### src/rtl/vga_vram_arbiter_pkg.sv
// Shared constants, scan-state enum and cell-address helper for the VGA VRAM arbiter.
package vga_vram_pkg;

   localparam int CELL_LOG2 = 3;
   localparam int H_ACTIVE  = 640;
   localparam int V_ACTIVE  = 480;
   localparam int COLS      = H_ACTIVE >> CELL_LOG2;   // 80
   localparam int ROWS      = V_ACTIVE >> CELL_LOG2;   // 60
   localparam int VRAM_AW   = 13;                      // holds COLS*ROWS-1 = 4799

   typedef enum logic {BLANK = 1'b0, SCAN = 1'b1} vstate_e;

   // Cell index for a pixel position: row*80 + col, with the multiply done as
   // two shifted adds (row*64 + row*16) so no multiplier is built.
   function automatic logic [VRAM_AW-1:0] cell_addr(input logic [9:0] x, input logic [9:0] y);
      logic [VRAM_AW-1:0] row;
      logic [VRAM_AW-1:0] col;
      row = VRAM_AW'(y >> CELL_LOG2);
      col = VRAM_AW'(x >> CELL_LOG2);
      return (row << 6) + (row << 4) + col;
   endfunction

endpackage

### src/rtl/vga_vram_arbiter_if.sv
// Write-requester bus: level requests with packed address/data, one-hot grant pulse back.
interface vga_vram_arbiter_if #(
   parameter int N_WR = 3,
   parameter int AW   = 13,
   parameter int DW   = 4
);
   logic [N_WR-1:0]    wr_req;
   logic [N_WR*AW-1:0] wr_addr;
   logic [N_WR*DW-1:0] wr_data;
   logic [N_WR-1:0]    wr_gnt;

   modport master (output wr_req, wr_addr, wr_data, input wr_gnt);
   modport slave  (input wr_req, wr_addr, wr_data, output wr_gnt);
endinterface

### src/rtl/vga_vram_arbiter_rr_arbiter.sv
// Combinational round-robin picker: first request at or after ptr_i, wrapping.
// adv_i gates the whole grant so the caller can veto a slot; nxt_ptr_o is the
// pointer value to load when a grant is taken.
module rr_arbiter #(
   parameter int N  = 3,
   parameter int PW = 2
) (
   input  logic [N-1:0]  req_i,
   input  logic [PW-1:0] ptr_i,
   input  logic          adv_i,
   output logic [N-1:0]  gnt_o,
   output logic [PW-1:0] idx_o,
   output logic          any_o,
   output logic [PW-1:0] nxt_ptr_o
);

   // Rotating priority scan starting at the pointer.
   always_comb begin
      int j;
      j     = 0;
      gnt_o = '0;
      idx_o = '0;
      any_o = 1'b0;
      if (adv_i) begin
         for (int k = 0; k < N; k++) begin
            j = int'(ptr_i) + k;
            if (j >= N) j = j - N;
            if (!any_o && req_i[j]) begin
               any_o    = 1'b1;
               gnt_o[j] = 1'b1;
               idx_o    = PW'(j);
            end
         end
      end
   end

   // Pointer moves to one past the winner, wrapping at N-1.
   always_comb begin
      nxt_ptr_o = (idx_o == PW'(N - 1)) ? '0 : idx_o + 1'b1;
   end

endmodule

### src/rtl/vga_vram_arbiter.sv
// VGA VRAM arbiter: one single-port VRAM shared between scan-out reads (fixed
// slots, absolute priority) and N_WR round-robin writers.
// Optional: define VRAM_WR_BLANK_ONLY_EN to restrict write grants to blanking
// (tear-free frame); otherwise writes use every non-display cycle.
// Address/grant decisions are combinational on the current x/y so a display
// read issued in slot cycle T returns data at T+1 and lands in pix_data at T+2.
module vga_vram_arbiter
   import vga_vram_pkg::*;
#(
   parameter int N_WR = 3,
   parameter int DW   = 4,
   parameter int AW   = 13
) (
   input  logic                 clk,
   input  logic                 rst,
   input  logic [9:0]           x_pos,
   input  logic [9:0]           y_pos,
   vga_vram_arbiter_if.slave    wr,
   output logic [AW-1:0]        mem_addr,
   output logic                 mem_we,
   output logic [DW-1:0]        mem_wdata,
   input  logic [DW-1:0]        mem_rdata,
   output logic [DW-1:0]        pix_data,
   output logic                 pix_valid
);

   localparam int PW    = (N_WR > 1) ? $clog2(N_WR) : 1;
   localparam int CELLS = COLS * ROWS;

   vstate_e          cur_st, state_q;
   logic             disp_slot;
   logic             wr_win;
   logic [N_WR-1:0]  gnt;
   logic             any_gnt;
   logic [PW-1:0]    sel;
   logic [PW-1:0]    rr_ptr_q, rr_ptr_d;
   logic [AW-1:0]    sel_addr;
   logic [DW-1:0]    sel_data;
   logic             in_range;
   logic [AW-1:0]    mem_addr_q;
   logic [DW-1:0]    mem_wdata_q;
   logic             rd_pend_q;
   logic [DW-1:0]    pix_data_q;
   logic             pix_valid_q;

   // Region test and display-slot detection for the current scan position.
   always_comb begin
      cur_st    = (x_pos < 10'(H_ACTIVE) && y_pos < 10'(V_ACTIVE)) ? SCAN : BLANK;
      disp_slot = (cur_st == SCAN) && (x_pos[CELL_LOG2-1:0] == '0);
`ifdef VRAM_WR_BLANK_ONLY_EN
      wr_win    = (cur_st == BLANK);
`else
      wr_win    = !disp_slot;
`endif
   end

   rr_arbiter #(.N(N_WR), .PW(PW)) u_rr (
      .req_i     (wr.wr_req),
      .ptr_i     (rr_ptr_q),
      .adv_i     (wr_win && !rst),
      .gnt_o     (gnt),
      .idx_o     (sel),
      .any_o     (any_gnt),
      .nxt_ptr_o (rr_ptr_d)
   );

   assign sel_addr  = wr.wr_addr[sel*AW +: AW];
   assign sel_data  = wr.wr_data[sel*DW +: DW];
   assign in_range  = sel_addr < AW'(CELLS);
   assign wr.wr_gnt = gnt;

   // VRAM port mux: display read wins, then the granted writer, else hold.
   // Out-of-range writes still take the grant but never raise mem_we.
   always_comb begin
      mem_addr  = mem_addr_q;
      mem_wdata = mem_wdata_q;
      mem_we    = 1'b0;
      if (rst) begin
         mem_addr  = '0;
         mem_wdata = '0;
      end else if (disp_slot) begin
         mem_addr = AW'(cell_addr(x_pos, y_pos));
      end else if (any_gnt) begin
         mem_addr  = sel_addr;
         mem_wdata = sel_data;
         mem_we    = in_range;
      end
   end

   // State, pointer, held bus values and the two-stage read/valid pipeline.
   always_ff @(posedge clk) begin
      if (rst) begin
         state_q     <= BLANK;
         rr_ptr_q    <= '0;
         mem_addr_q  <= '0;
         mem_wdata_q <= '0;
         rd_pend_q   <= 1'b0;
         pix_data_q  <= '0;
         pix_valid_q <= 1'b0;
      end else begin
         state_q     <= cur_st;
         if (any_gnt) rr_ptr_q <= rr_ptr_d;
         mem_addr_q  <= mem_addr;
         mem_wdata_q <= mem_wdata;
         rd_pend_q   <= disp_slot;
         if (rd_pend_q) pix_data_q <= mem_rdata;
         pix_valid_q <= (state_q == SCAN);
      end
   end

   assign pix_data  = pix_data_q;
   assign pix_valid = pix_valid_q;

endmodule

### src/flat_wrapper.sv
// flat-port wrapper written by rule: the top's interface ports become plain ports
module vga_vram_arbiter_flat import vga_vram_pkg::*;
#(
   parameter int N_WR = 3,
   parameter int DW   = 4,
   parameter int AW   = 13
)
  (clk, rst, x_pos, y_pos, mem_addr, mem_we, mem_wdata, mem_rdata, pix_data, pix_valid, wr_wr_req, wr_wr_addr, wr_wr_data, wr_wr_gnt);
  vga_vram_arbiter_if #(.N_WR(N_WR), .AW(AW), .DW(DW)) wr_i ();
  input  logic clk;
  input  logic rst;
  input  logic [9:0] x_pos;
  input  logic [9:0] y_pos;
  output logic [AW-1:0] mem_addr;
  output logic mem_we;
  output logic [DW-1:0] mem_wdata;
  input  logic [DW-1:0] mem_rdata;
  output logic [DW-1:0] pix_data;
  output logic pix_valid;
  input wire logic [$bits(wr_i.wr_req)-1:0] wr_wr_req;
  input wire logic [$bits(wr_i.wr_addr)-1:0] wr_wr_addr;
  input wire logic [$bits(wr_i.wr_data)-1:0] wr_wr_data;
  output wire logic [$bits(wr_i.wr_gnt)-1:0] wr_wr_gnt;
  assign wr_i.wr_req = wr_wr_req;
  assign wr_i.wr_addr = wr_wr_addr;
  assign wr_i.wr_data = wr_wr_data;
  assign wr_wr_gnt = wr_i.wr_gnt;
  vga_vram_arbiter #(.N_WR(N_WR), .DW(DW), .AW(AW)) u_core (.clk(clk), .rst(rst), .x_pos(x_pos), .y_pos(y_pos), .wr(wr_i), .mem_addr(mem_addr), .mem_we(mem_we), .mem_wdata(mem_wdata), .mem_rdata(mem_rdata), .pix_data(pix_data), .pix_valid(pix_valid));
endmodule
### config.mk
export PLATFORM = ihp-sg13g2
export DESIGN_NAME = vga_vram_arbiter_flat
export DESIGN_NICKNAME = d
export VERILOG_FILES = /design/src/rtl/vga_vram_arbiter_pkg.sv /design/src/rtl/vga_vram_arbiter_if.sv /design/src/rtl/vga_vram_arbiter_rr_arbiter.sv /design/src/rtl/vga_vram_arbiter.sv /design/src/flat_wrapper.sv
export SDC_FILE = /design/constraint.sdc
export NUM_CORES = 1
export LEC_CHECK = 0
export ABC_AREA = 1
export ABC_CLOCK_PERIOD_IN_PS = 1800
export BUFFER_PORTS_ARGS = -buffer_cell sg13g2_buf_2
export CAP_MARGIN = 20
export CORE_ASPECT_RATIO = 1.25
export CORE_MARGIN = 20
export CORE_UTILIZATION = 35
export CTS_BUF_LIST = sg13g2_buf_2 sg13g2_buf_4 sg13g2_buf_8
export CTS_CLUSTER_DIAMETER = 80
export DETAILED_ROUTE_END_ITERATION = 10
export PLACE_DENSITY = 0.73
export SETUP_SLACK_MARGIN = 0.15
export SLEW_MARGIN = 20
export SYNTH_ARGS = -nofsm -noshare
export SYNTH_HDL_FRONTEND = slang
export SYNTH_SLANG_ARGS = --single-unit
### constraint.sdc
create_clock -name clk -period 1.8 [get_ports clk]
set_clock_uncertainty 0.05 [all_clocks]
set_input_delay 0.27 -clock clk [delete_from_list [all_inputs] [get_ports clk]]
set_output_delay 0.27 -clock clk [all_outputs]
set_load 0.05 [all_outputs]
==> results.json, run 1 <==
{
  "final_area_um2": 7080,
  "crit_required_ps": 1480,
  "power_mw": 2.33,
  "rsz0062_at_grt": "yes",
  "ios": 106,
  "reg2reg_slack_ps": -330,
  "synth_area_um2": 3920,
  "grt.total_usage_pct": 7.72,
  "vias": 3157,
  "p_per_area_nw_per_um2": 329,
  "grt_pass1_vias": 2862,
  "htree_num_levels": 2,
  "path_class": "flop to output pin",
  "final_period_minus_worst_setup_slack_ps": 2130,
  "avgSynthCellArea_um2": 11.9,
  "stdcell_count": 613,
  "worstPathMaxFanout": 4,
  "final_util_pct": 66.4,
  "synth-seq-cells": 26,
  "yosysWarnings": 1,
  "drive_above_1_share_pct": 34.4,
  "hold_path_class": "input pin to flop",
  "fp.coreArea_um2": 10700,
  "fin_hold_ws_ps": 187,
  "layout_setup_ws_ps": -334,
  "r2r-end": "u_core.mem_addr_q[8]$_SDFF_PP0_",
  "drv_cap": 0,
  "drc": 0,
  "fin_nets": 693,
  "max_freq_mhz": 469,
  "syn2layout_area_growth_pct": 80.7,
  "fp.dieH_um": 158,
  "r2r_start": "u_core.rr_ptr_q[1]$_SDFFE_PP0P_",
  "overflow": 0,
  "cts_root_buffer": "buf_4",
  "hold_buffers": 0,
  "ant_nets": 0,
  "clk_pin_slew_ps": 50,
  "hold_depth": 3,
  "cts_tree": "built",
  "wl_metal4_um": 771,
  "layout_commonest_cell": "buf_1",
  "synthFlopType": "dfrbpq_1",
  "wl_metal2_um": 7790,
  "power_leakage_nw": 287,
  "slew_violations": 0,
  "final_cell_mix": "132 x buf_1, 89 x buf_2, 33 x nand2_1, 33 x nand3_1, 33 x o21ai_1",
  "drv_fanout": 0,
  "insertion_delay_ps": 200,
  "dp_slack_ps": -161,
  "grt_pass1_wl_um": 18000,
  "clockBufferDepth": 2,
  "netlist_instances": 330,
  "drt_iter0_markers": 190,
  "taps": 0,
  "ir_worst_vdd_mv": 4.90,
  "wl_metal3_um": 4560,
  "cts_made_buffers": 5,
  "outcome": "finished with violations",
  "setup_viol": 22,
  "post-place-cells": 560,
  "min_from": "mem_rdata[0]",
  "die-area_um2": 21300,
  "arrival_ps": 1810,
  "dpl.hpwl_um": 9810,
  "drt_wl_total_um": 13100,
  "firstDrtPassIters": 4,
  "setup_tns_ps": -5230,
  "viasPerCell": 5.15,
  "initial_core_util_pct": 36.8,
  "cts.sink_count": 26,
  "grt_max_degree": 9,
  "placed_area_um2": 5930,
  "numPortBuffers": 102,
  "tightest_slew_ps": 216,
  "place_congestion": 0.530,
  "whs_endpoint": "u_core.pix_data[0]$_SDFFE_PP0P_",
  "endpoint_kind": "output pin",
  "hold_viol": 0,
  "synth_seq_area_share_pct": 32.5,
  "period_share_pct": 119,
  "fp.dieW_um": 135,
  "rows": 30,
  "drt-wirelength-per-cell_um": 21.4,
  "ys_types": 29,
  "antenna_found_initial": 0,
  "rr_worst_depth": 22,
  "start_kind": "flop",
  "violations": "negative setup slack",
  "max_slew_margin_pct": 91.4,
  "diodes": 0
}
## flip-flops by register name, summed over array words and instances, names as in the netlist
name and cells:
u_core.mem_addr_q 13, u_core.mem_wdata_q 4, u_core.pix_data 4, u_core.rr_ptr_q 2
u_core.pix_valid 1, u_core.rd_pend_q 1, u_core.state_q 1
## final cells by class
| type | instances | area (um^2) |
|---|---|---|
| Fill cell | 542 | 3590 |
| Timing Repair Buffer | 261 | 2730 |
| Multi-Input combinational cell | 259 | 2590 |
| Sequential cell | 26 | 1280 |
| Inverter | 34 | 221 |
| Tie cell | 26 | 189 |
| Clock buffer | 5 | 72.6 |
| Clock inverter | 2 | 10.9 |
## critical path, stage by stage, from the launching register on
cell	delay, ps
dfrbpq_2	220
xor2_1	150
nor2b_1	70
nor2_2	70
buf_1	90
nand3_1	90
nand3_1	100
nand2_2	90
buf_2	110
buf_1	70
nand2b_1	40
nand3_1	90
nand2_1	80
nand2_1	50
nand2_1	40
nand2_1	60
nand2_2	40
nand2_2	60
buf_8	100
## where the power goes
part           total (mW)  switching (mW)  internal [mW]
Combinational        1.20           0.611          0.588
Sequential          0.894          0.0184          0.876
Clock               0.241           0.134          0.106
## timing repair
action | CTS | global route
gates resized for setup | 56 | 62
setup buffers | 27 | 19
setup endpoints to repair | 25 | 35
pin swaps | 23 | 34
## layer usage
metal / vias up / share of wire [%] / GRT usage (%)
Metal1: 1655 / - / -
Metal2: 1379 / 59 / 22.8
Metal3: 123 / 35 / 9.86
Metal4: 0 / 5.9 / 0
Metal5: - / 0 / 0
## cell families after synthesis
kind of cell / share of synthesized area, %
AOI/OAI and AO/OA: 19.7
other: 0.185
xor gates and xnor gates: 3.33
DFF: 32.5
buffers and inverters: 7.40
and+or+nand+nor: 36.9
## how the worst max path moves through the flow
stage                                          from            to  cells after the start
detailed placement                     wr_wr_req[1]   mem_addr[9]                     15
CTS                 u_core.rr_ptr_q[0]$_SDFFE_PP0P_   mem_addr[9]                     14
floorplan                                  y_pos[7]  mem_wdata[0]                     15
global placement                       wr_wr_req[1]   mem_addr[9]                     15
finish              u_core.rr_ptr_q[1]$_SDFFE_PP0P_        mem_we                     18
global route        u_core.rr_ptr_q[0]$_SDFFE_PP0P_        mem_we                     18
## cells in the mapped netlist, types with 3 or more instances
master	number	area, um^2
a21o_1	4	50.8
a21oi_1	33	299
a21oi_2	4	58.1
a22oi_1	6	65.1
buf_1	4	29.0
buf_2	3	27.2
buf_4	3	43.5
dfrbpq_1	26	1270
inv_1	33	180
nand2_1	63	457
nand2b_1	22	200
nand3_1	33	299
nand3b_1	8	102
nor2_1	20	145
nor2b_1	9	81.6
nor3_1	4	36.3
o21ai_1	33	299
xnor2_1	3	43.5
xor2_1	6	87.1
(Power assumes the default switching activity.)
==> inputs of run 2 (changes only) <==
--- a/config.mk
+++ b/config.mk
@@ -9,13 +9,15 @@
 export ABC_CLOCK_PERIOD_IN_PS = 1800
 export BUFFER_PORTS_ARGS = -buffer_cell sg13g2_buf_2
 export CAP_MARGIN = 20
+export CELL_PAD_IN_SITES_DETAIL_PLACEMENT = 1
+export CELL_PAD_IN_SITES_GLOBAL_PLACEMENT = 2
 export CORE_ASPECT_RATIO = 1.25
 export CORE_MARGIN = 20
-export CORE_UTILIZATION = 35
+export CORE_UTILIZATION = 25
 export CTS_BUF_LIST = sg13g2_buf_2 sg13g2_buf_4 sg13g2_buf_8
 export CTS_CLUSTER_DIAMETER = 80
 export DETAILED_ROUTE_END_ITERATION = 10
-export PLACE_DENSITY = 0.73
+export PLACE_DENSITY = 0.88
 export SETUP_SLACK_MARGIN = 0.15
 export SLEW_MARGIN = 20
 export SYNTH_ARGS = -nofsm -noshare
==> run 2 against run 1 <==
Net effect: the run still ends with negative setup slack unresolved; maximum frequency fell by 3.0%; largest cell class unchanged; sequential share of layout area fell by 0.68 points; non-clock buffer count grew 32; critical path type is now flop to flop.
==> results.json, run 2 (same netlist as run 1, synthesis figures left out) <==
{
  "drt_wl_total_um": 16200,
  "period_share_pct": 122,
  "power_leakage_nw": 468,
  "fp.dieH_um": 180,
  "rows": 36,
  "hold_viol": 0,
  "grt.total_usage_pct": 7.38,
  "reg2reg_slack_ps": -400,
  "viasPerCell": 5.14,
  "hold_path_class": "input pin to flop",
  "crit_required_ps": 1830,
  "grt_pass1_vias": 3202,
  "r2r-end": "u_core.mem_addr_q[9]$_SDFF_PP0_",
  "post-place-cells": 571,
  "htree_num_levels": 2,
  "initial_core_util_pct": 25.8,
  "rr_worst_depth": 23,
  "fp.coreArea_um2": 15200,
  "clk_pin_slew_ps": 50,
  "drc": 0,
  "fin_nets": 725,
  "numPortBuffers": 102,
  "grt_pass1_wl_um": 22700,
  "hold_depth": 3,
  "drive_above_1_share_pct": 34.3,
  "vias": 3313,
  "arrival_ps": 2230,
  "whs_endpoint": "u_core.pix_data[0]$_SDFFE_PP0P_",
  "rsz0062_at_grt": "yes",
  "critPathMaxStageDelay_ps": 250,
  "worstPathCellList": "inv_4, nor2_2, nor2_2, nand2_2, nand2_2, buf_1, nand3_1, nand3_1, nand2_2, buf_8, buf_1, a21oi_2, o21ai_1, a22oi_1, buf_1, buf_1, buf_1, buf_1, buf_1, buf_1, buf_1, buf_1, nor2_1",
  "max_slew_margin_pct": 91.0,
  "fp.dieW_um": 152,
  "layout_setup_ws_ps": -401,
  "min_from": "mem_rdata[0]",
  "endpoint_kind": "flop",
  "tightest_slew_ps": 226,
  "drt-wirelength-per-cell_um": 25.2,
  "final_cell_mix": "147 x buf_1, 102 x buf_2, 39 x nand2_1",
  "place_congestion": 0.548,
  "largest_register_ffs": 13,
  "cts_made_buffers": 5,
  "final_period_minus_worst_setup_slack_ps": 2200,
  "cp_common_cell": "buf_1",
  "layout_commonest_cell": "buf_1",
  "stdcell_count": 645,
  "max_freq_mhz": 454,
  "clockBufferDepth": 2,
  "taps": 0,
  "worstPathMaxFanout": 8,
  "drv_cap": 0,
  "insertion_delay_ps": 200,
  "top_register": "u_core.mem_addr_q",
  "cts.sink_count": 26,
  "ios": 106,
  "cts_root_buffer": "buf_4",
  "metal4_usage_pct": 0,
  "hold_buffers": 0,
  "firstDrtPassIters": 4,
  "antenna_found_initial": 0,
  "violations": "negative setup slack",
  "ir_worst_vdd_mv": 3.34,
  "grt_most_used_layer": "Metal2",
  "die-area_um2": 27400,
  "grt_util_metal2_pct": 22.7,
  "ant_nets": 0,
  "p_per_area_nw_per_um2": 340,
  "diodes": 0,
  "slew_violations": 0,
  "r2r_start": "u_core.rr_ptr_q[0]$_SDFFE_PP0P_",
  "use_metal3_pct": 8.55,
  "grt_max_degree": 9,
  "crit_start": "u_core.rr_ptr_q[0]$_SDFFE_PP0P_",
  "path_class": "flop to flop",
  "cts_tree": "built",
  "outcome": "finished with violations",
  "fin_hold_ws_ps": 185,
  "setup_viol": 26,
  "syn2layout_area_growth_pct": 87.8,
  "start_kind": "flop",
  "overflow": 0,
  "dpl.hpwl_um": 11700,
  "slowest_stage": "dfrbpq_2",
  "drv_fanout": 0,
  "drt_iter0_markers": 153
}
## run 2: metrics by stage
stage               area (um^2)  TNS, ps  utilization, %  power, mW  setup WS [ps]
detailed placement         6010    -3250            39.5       1.79           -218
finish                     7360    -7280            48.4       2.50           -401
floorplan                  4190    -2370               -       1.42           -272
global placement           6010    -2280            39.5       1.75           -146
global route               7360   -11170            48.4       2.63           -510
CTS                        6910    -4610            45.4       2.30           -239
## run 2: report_power, final
part	internal, mW	switching, mW
Sequential	0.876	0.0237
Clock	0.106	0.134
Combinational	0.685	0.677
Total	1.67	0.834
## run 2: worst max path at each step
stage          slack [ps]  depth (start not counted)                               to
2_1_floorplan        -270                         15                     mem_wdata[0]
5_1_grt              -510                         17                      mem_addr[6]
3_5_place_dp         -220                         15                      mem_addr[1]
6_report             -400                         23  u_core.mem_addr_q[9]$_SDFF_PP0_
3_3_place_gp         -150                         15                      mem_addr[3]
4_1_cts              -240                         18                      mem_addr[4]
## run 2: area by class of cell
class | count | area (um^2)
tie cells | 26 | 189
inverters | 34 | 218
flip-flops and latches | 26 | 1280
repair buffers | 293 | 3040
clock buffers | 5 | 72.6
clock inverters | 2 | 10.9
multi-input cells | 259 | 2560
fillers | 1203 | 7860
## run 2: worst max-delay path, delay by kind of cell, from the launching register on
kind	cells	cell delay, ps
compound gates	3	350
buf+inv	12	920
flops	1	250
simple gates	8	530
## run 2: timing repair
item | CTS | global route
setup buffers | 39 | 28
pin swaps | 22 | 32
gates resized for setup | 82 | 50
setup endpoints to repair | 35 | 39
## run 2: metal layers
metal | vias to the layer above | routed length, um | share of wire (%)
Metal3 | 89 | 5390 | 33
Metal1 | 1716 | - | -
Metal2 | 1508 | 10200 | 63
Metal5 | - | 0 | 0
Metal4 | 0 | 649 | 4.0
==> inputs of run 3 (changes only) <==
--- a/config.mk
+++ b/config.mk
@@ -11,15 +11,14 @@
 export CAP_MARGIN = 20
 export CELL_PAD_IN_SITES_DETAIL_PLACEMENT = 1
 export CELL_PAD_IN_SITES_GLOBAL_PLACEMENT = 2
-export CORE_ASPECT_RATIO = 1.25
 export CORE_MARGIN = 20
 export CORE_UTILIZATION = 25
-export CTS_BUF_LIST = sg13g2_buf_2 sg13g2_buf_4 sg13g2_buf_8
 export CTS_CLUSTER_DIAMETER = 80
 export DETAILED_ROUTE_END_ITERATION = 10
-export PLACE_DENSITY = 0.88
+export PLACE_DENSITY = 0.87
 export SETUP_SLACK_MARGIN = 0.15
 export SLEW_MARGIN = 20
 export SYNTH_ARGS = -nofsm -noshare
 export SYNTH_HDL_FRONTEND = slang
+export SYNTH_HIERARCHICAL = 1
 export SYNTH_SLANG_ARGS = --single-unit
==> run 3 against run 2 <==
Net effect: final cell count down 4.7%; clock power about the same; routed wire length fell by 10%; synthesized area rose by 1.8%; count of clock-buffer cells in the layout is the same; utilization decreased by 3.5 points; the flow still finishes with violations (negative setup slack); critical path depth decreased by 8; largest power group unchanged.
==> results.json, run 3 <==
{
  "yosysWarnings": 5,
  "avgSynthCellArea_um2": 12.1,
  "post-synth-top-count-cell": "nand2_1",
  "synthFlopType": "dfrbpq_1",
  "start_kind": "flop",
  "outcome": "finished with violations",
  "viasPerCell": 5.03,
  "worstPathCellList": "xor2_1, buf_1, nor2_2, buf_1, nand2b_1, nand3_1, a21oi_2, inv_2, nor2_2, buf_8, a22oi_1, o21ai_1, nand2_1, o21ai_1, buf_4",
  "synth_area_leaders": "dfrbpq_1 32%, o21ai_1 12%, nand2_1 11%",
  "antenna_found_initial": 0,
  "cts_tree": "built",
  "slew_violations": 0,
  "yosysTopAreaCellShare_pct": 31.9,
  "die-area_um2": 27700,
  "htree_num_levels": 2,
  "hold_path_class": "input pin to flop",
  "worstPathMaxFanout": 8,
  "clockBufferDepth": 2,
  "synth-seq-cells": 26,
  "p_per_area_nw_per_um2": 337,
  "period_share_pct": 129,
  "drc": 0,
  "top_register": "u_core/mem_addr_q",
  "diodes": 0,
  "slowest_stage": "dfrbpq_2",
  "cts_made_buffers": 5,
  "violations": "negative setup slack",
  "insertion_delay_ps": 200,
  "final_cell_mix": "134 x buf_1, 101 x buf_2, 53 x o21ai_1",
  "layout_setup_ws_ps": -524,
  "grt_max_degree": 9,
  "hold_viol": 0,
  "ios": 106,
  "grt_pass1_wl_um": 21900,
  "vias": 3093,
  "synth_top_area_cell": "dfrbpq_1",
  "tightest_slew_ps": 229,
  "hold_depth": 3,
  "firstDrtPassIters": 4,
  "cts.sink_count": 26,
  "drt_iter0_markers": 117,
  "crit_required_ps": 1480,
  "synth_seq_area_share_pct": 31.9,
  "dpl.hpwl_um": 11700,
  "critPathTopFamily": "buffers and inverters",
  "critPathMaxStageDelay_ps": 240,
  "fin_nets": 695,
  "numPortBuffers": 102,
  "final_util_pct": 44.9,
  "synth_area_um2": 3990,
  "initial_core_util_pct": 26.2,
  "arrival_ps": 2000,
  "grt_pass1_vias": 3209,
  "netlist_instances": 330,
  "power_leakage_nw": 497,
  "drt-wirelength-per-cell_um": 23.7,
  "max_slew_margin_pct": 90.9,
  "rr_worst_depth": 22,
  "clk_pin_slew_ps": 60,
  "largest_register_ffs": 13,
  "rsz0062_at_grt": "yes",
  "fp.dieH_um": 166,
  "drv_fanout": 0,
  "cts_root_buffer": "buf_4",
  "crit_buf_inv": 5,
  "drt_wl_total_um": 14600,
  "place_congestion": 0.558,
  "syn2layout_area_growth_pct": 71.2,
  "final_period_minus_worst_setup_slack_ps": 2320,
  "fp.dieW_um": 166,
  "ant_nets": 0,
  "fp.coreArea_um2": 15200,
  "ys_types": 28,
  "path_class": "flop to output pin",
  "synth_commonest_cells": "58 x nand2_1, 53 x o21ai_1, 36 x inv_1",
  "rows": 32,
  "drive_above_1_share_pct": 31.9,
  "endpoint_kind": "output pin",
  "grt.total_usage_pct": 6.84,
  "taps": 0,
  "ir_worst_vdd_mv": 5.69,
  "overflow": 0,
  "dp_slack_ps": -355,
  "setup_viol": 26,
  "max_freq_mhz": 430,
  "layout_commonest_cell": "buf_1",
  "crit_cells": 15,
  "drv_cap": 0,
  "final.fill_count": 1212
}
[run 3: cell count changes in the layout (fill, tap and decap cells not counted), sizes merged, moves of 4 or more]
cell / previous run / this run
xnor2: 3 / 7
nand3: 33 / 13
nand2b: 24 / 7
nor2: 22 / 29
buf: 298 / 272
o21ai: 33 / 53
a22oi: 6 / 16
a21oi: 37 / 29
inv: 36 / 41
nand3b: 8 / 1
mux2: 0 / 9
[run 3: logic make-up after synthesis]
group	Yosys count	share of synthesized area (%)
compound gates	101	24.1
xor+xnor	12	4.37
buf+inv	53	8.46
flops	26	31.9
mux	9	4.09
other cells	1	0.182
simple gates	128	26.8
[run 3: power by group]
part	switching, mW	total [mW]	internal, mW
Combinational	0.613	1.17	0.556
Sequential	0.0206	0.892	0.872
Clock	0.136	0.243	0.106
[run 3: cell type report]
type                            instances  area [um^2]  share of cell area [%]
Inverter                               39          230                    3.37
Clock buffer                            5         72.6                    1.06
Multi-Input combinational cell        250         2500                    36.6
Timing Repair Buffer                  267         2550                    37.3
Tie cell                               26          189                    2.76
Sequential cell                        26         1280                    18.7
Clock inverter                          2         10.9                   0.159
[run 3: per-stage QoR]
| stage | setup TNS (ps) | hold slack (ps) | area (um^2) | total power [mW] | cells |
|---|---|---|---|---|---|
| final | -8890 | 187 | 6830 | 2.30 | 615 |
| after global routing | -13570 | 186 | 6830 | 2.44 | 615 |
| after CTS | -8160 | 176 | 6690 | 2.25 | 608 |
| after detailed placement | -6410 | 223 | 6000 | 1.82 | 566 |
| after global placement | -4280 | 199 | 6000 | 1.79 | 566 |
| after floorplan | -12520 | 196 | 4250 | 1.44 | 355 |
[run 3: path summary, 6_finish.rpt]
path                                                       from                               to  slack (ps)
worst min register to register        u_core/state_q$_SDFF_PP0_      u_core/pix_valid$_SDFF_PP0_         230
worst max-delay path            u_core/rr_ptr_q[1]$_SDFFE_PP0P_                     mem_addr[10]        -520
worst min-delay path                               mem_rdata[3]  u_core/pix_data[3]$_SDFFE_PP0P_         190
worst max register to register  u_core/rr_ptr_q[1]$_SDFFE_PP0P_  u_core/mem_addr_q[5]$_SDFF_PP0_        -450
[run 3: metal layers]
metal / vias up / share of wire (%) / routed length [um] / global-route usage (%)
Metal1: 1662 / - / - / -
Metal2: 1352 / 59 / 8630 / 19.3
Metal3: 79 / 37 / 5390 / 9.28
Metal4: 0 / 4.0 / 588 / 0
Metal5: - / 0 / 0 / 0
[run 3: worst min-delay path, cell delays in order]
cell and delay (ps):
buf_2 60, inv_1 30, a21oi_1 50
[run 3: timing repair]
| item | CTS | global route |
|---|---|---|
| resized for setup | 57 | 22 |
| setup buffers | 35 | 7 |
| pin swaps | 20 | 20 |
| hold buffers | 0 | 0 |
| endpoints found under the setup margin | 38 | 38 |
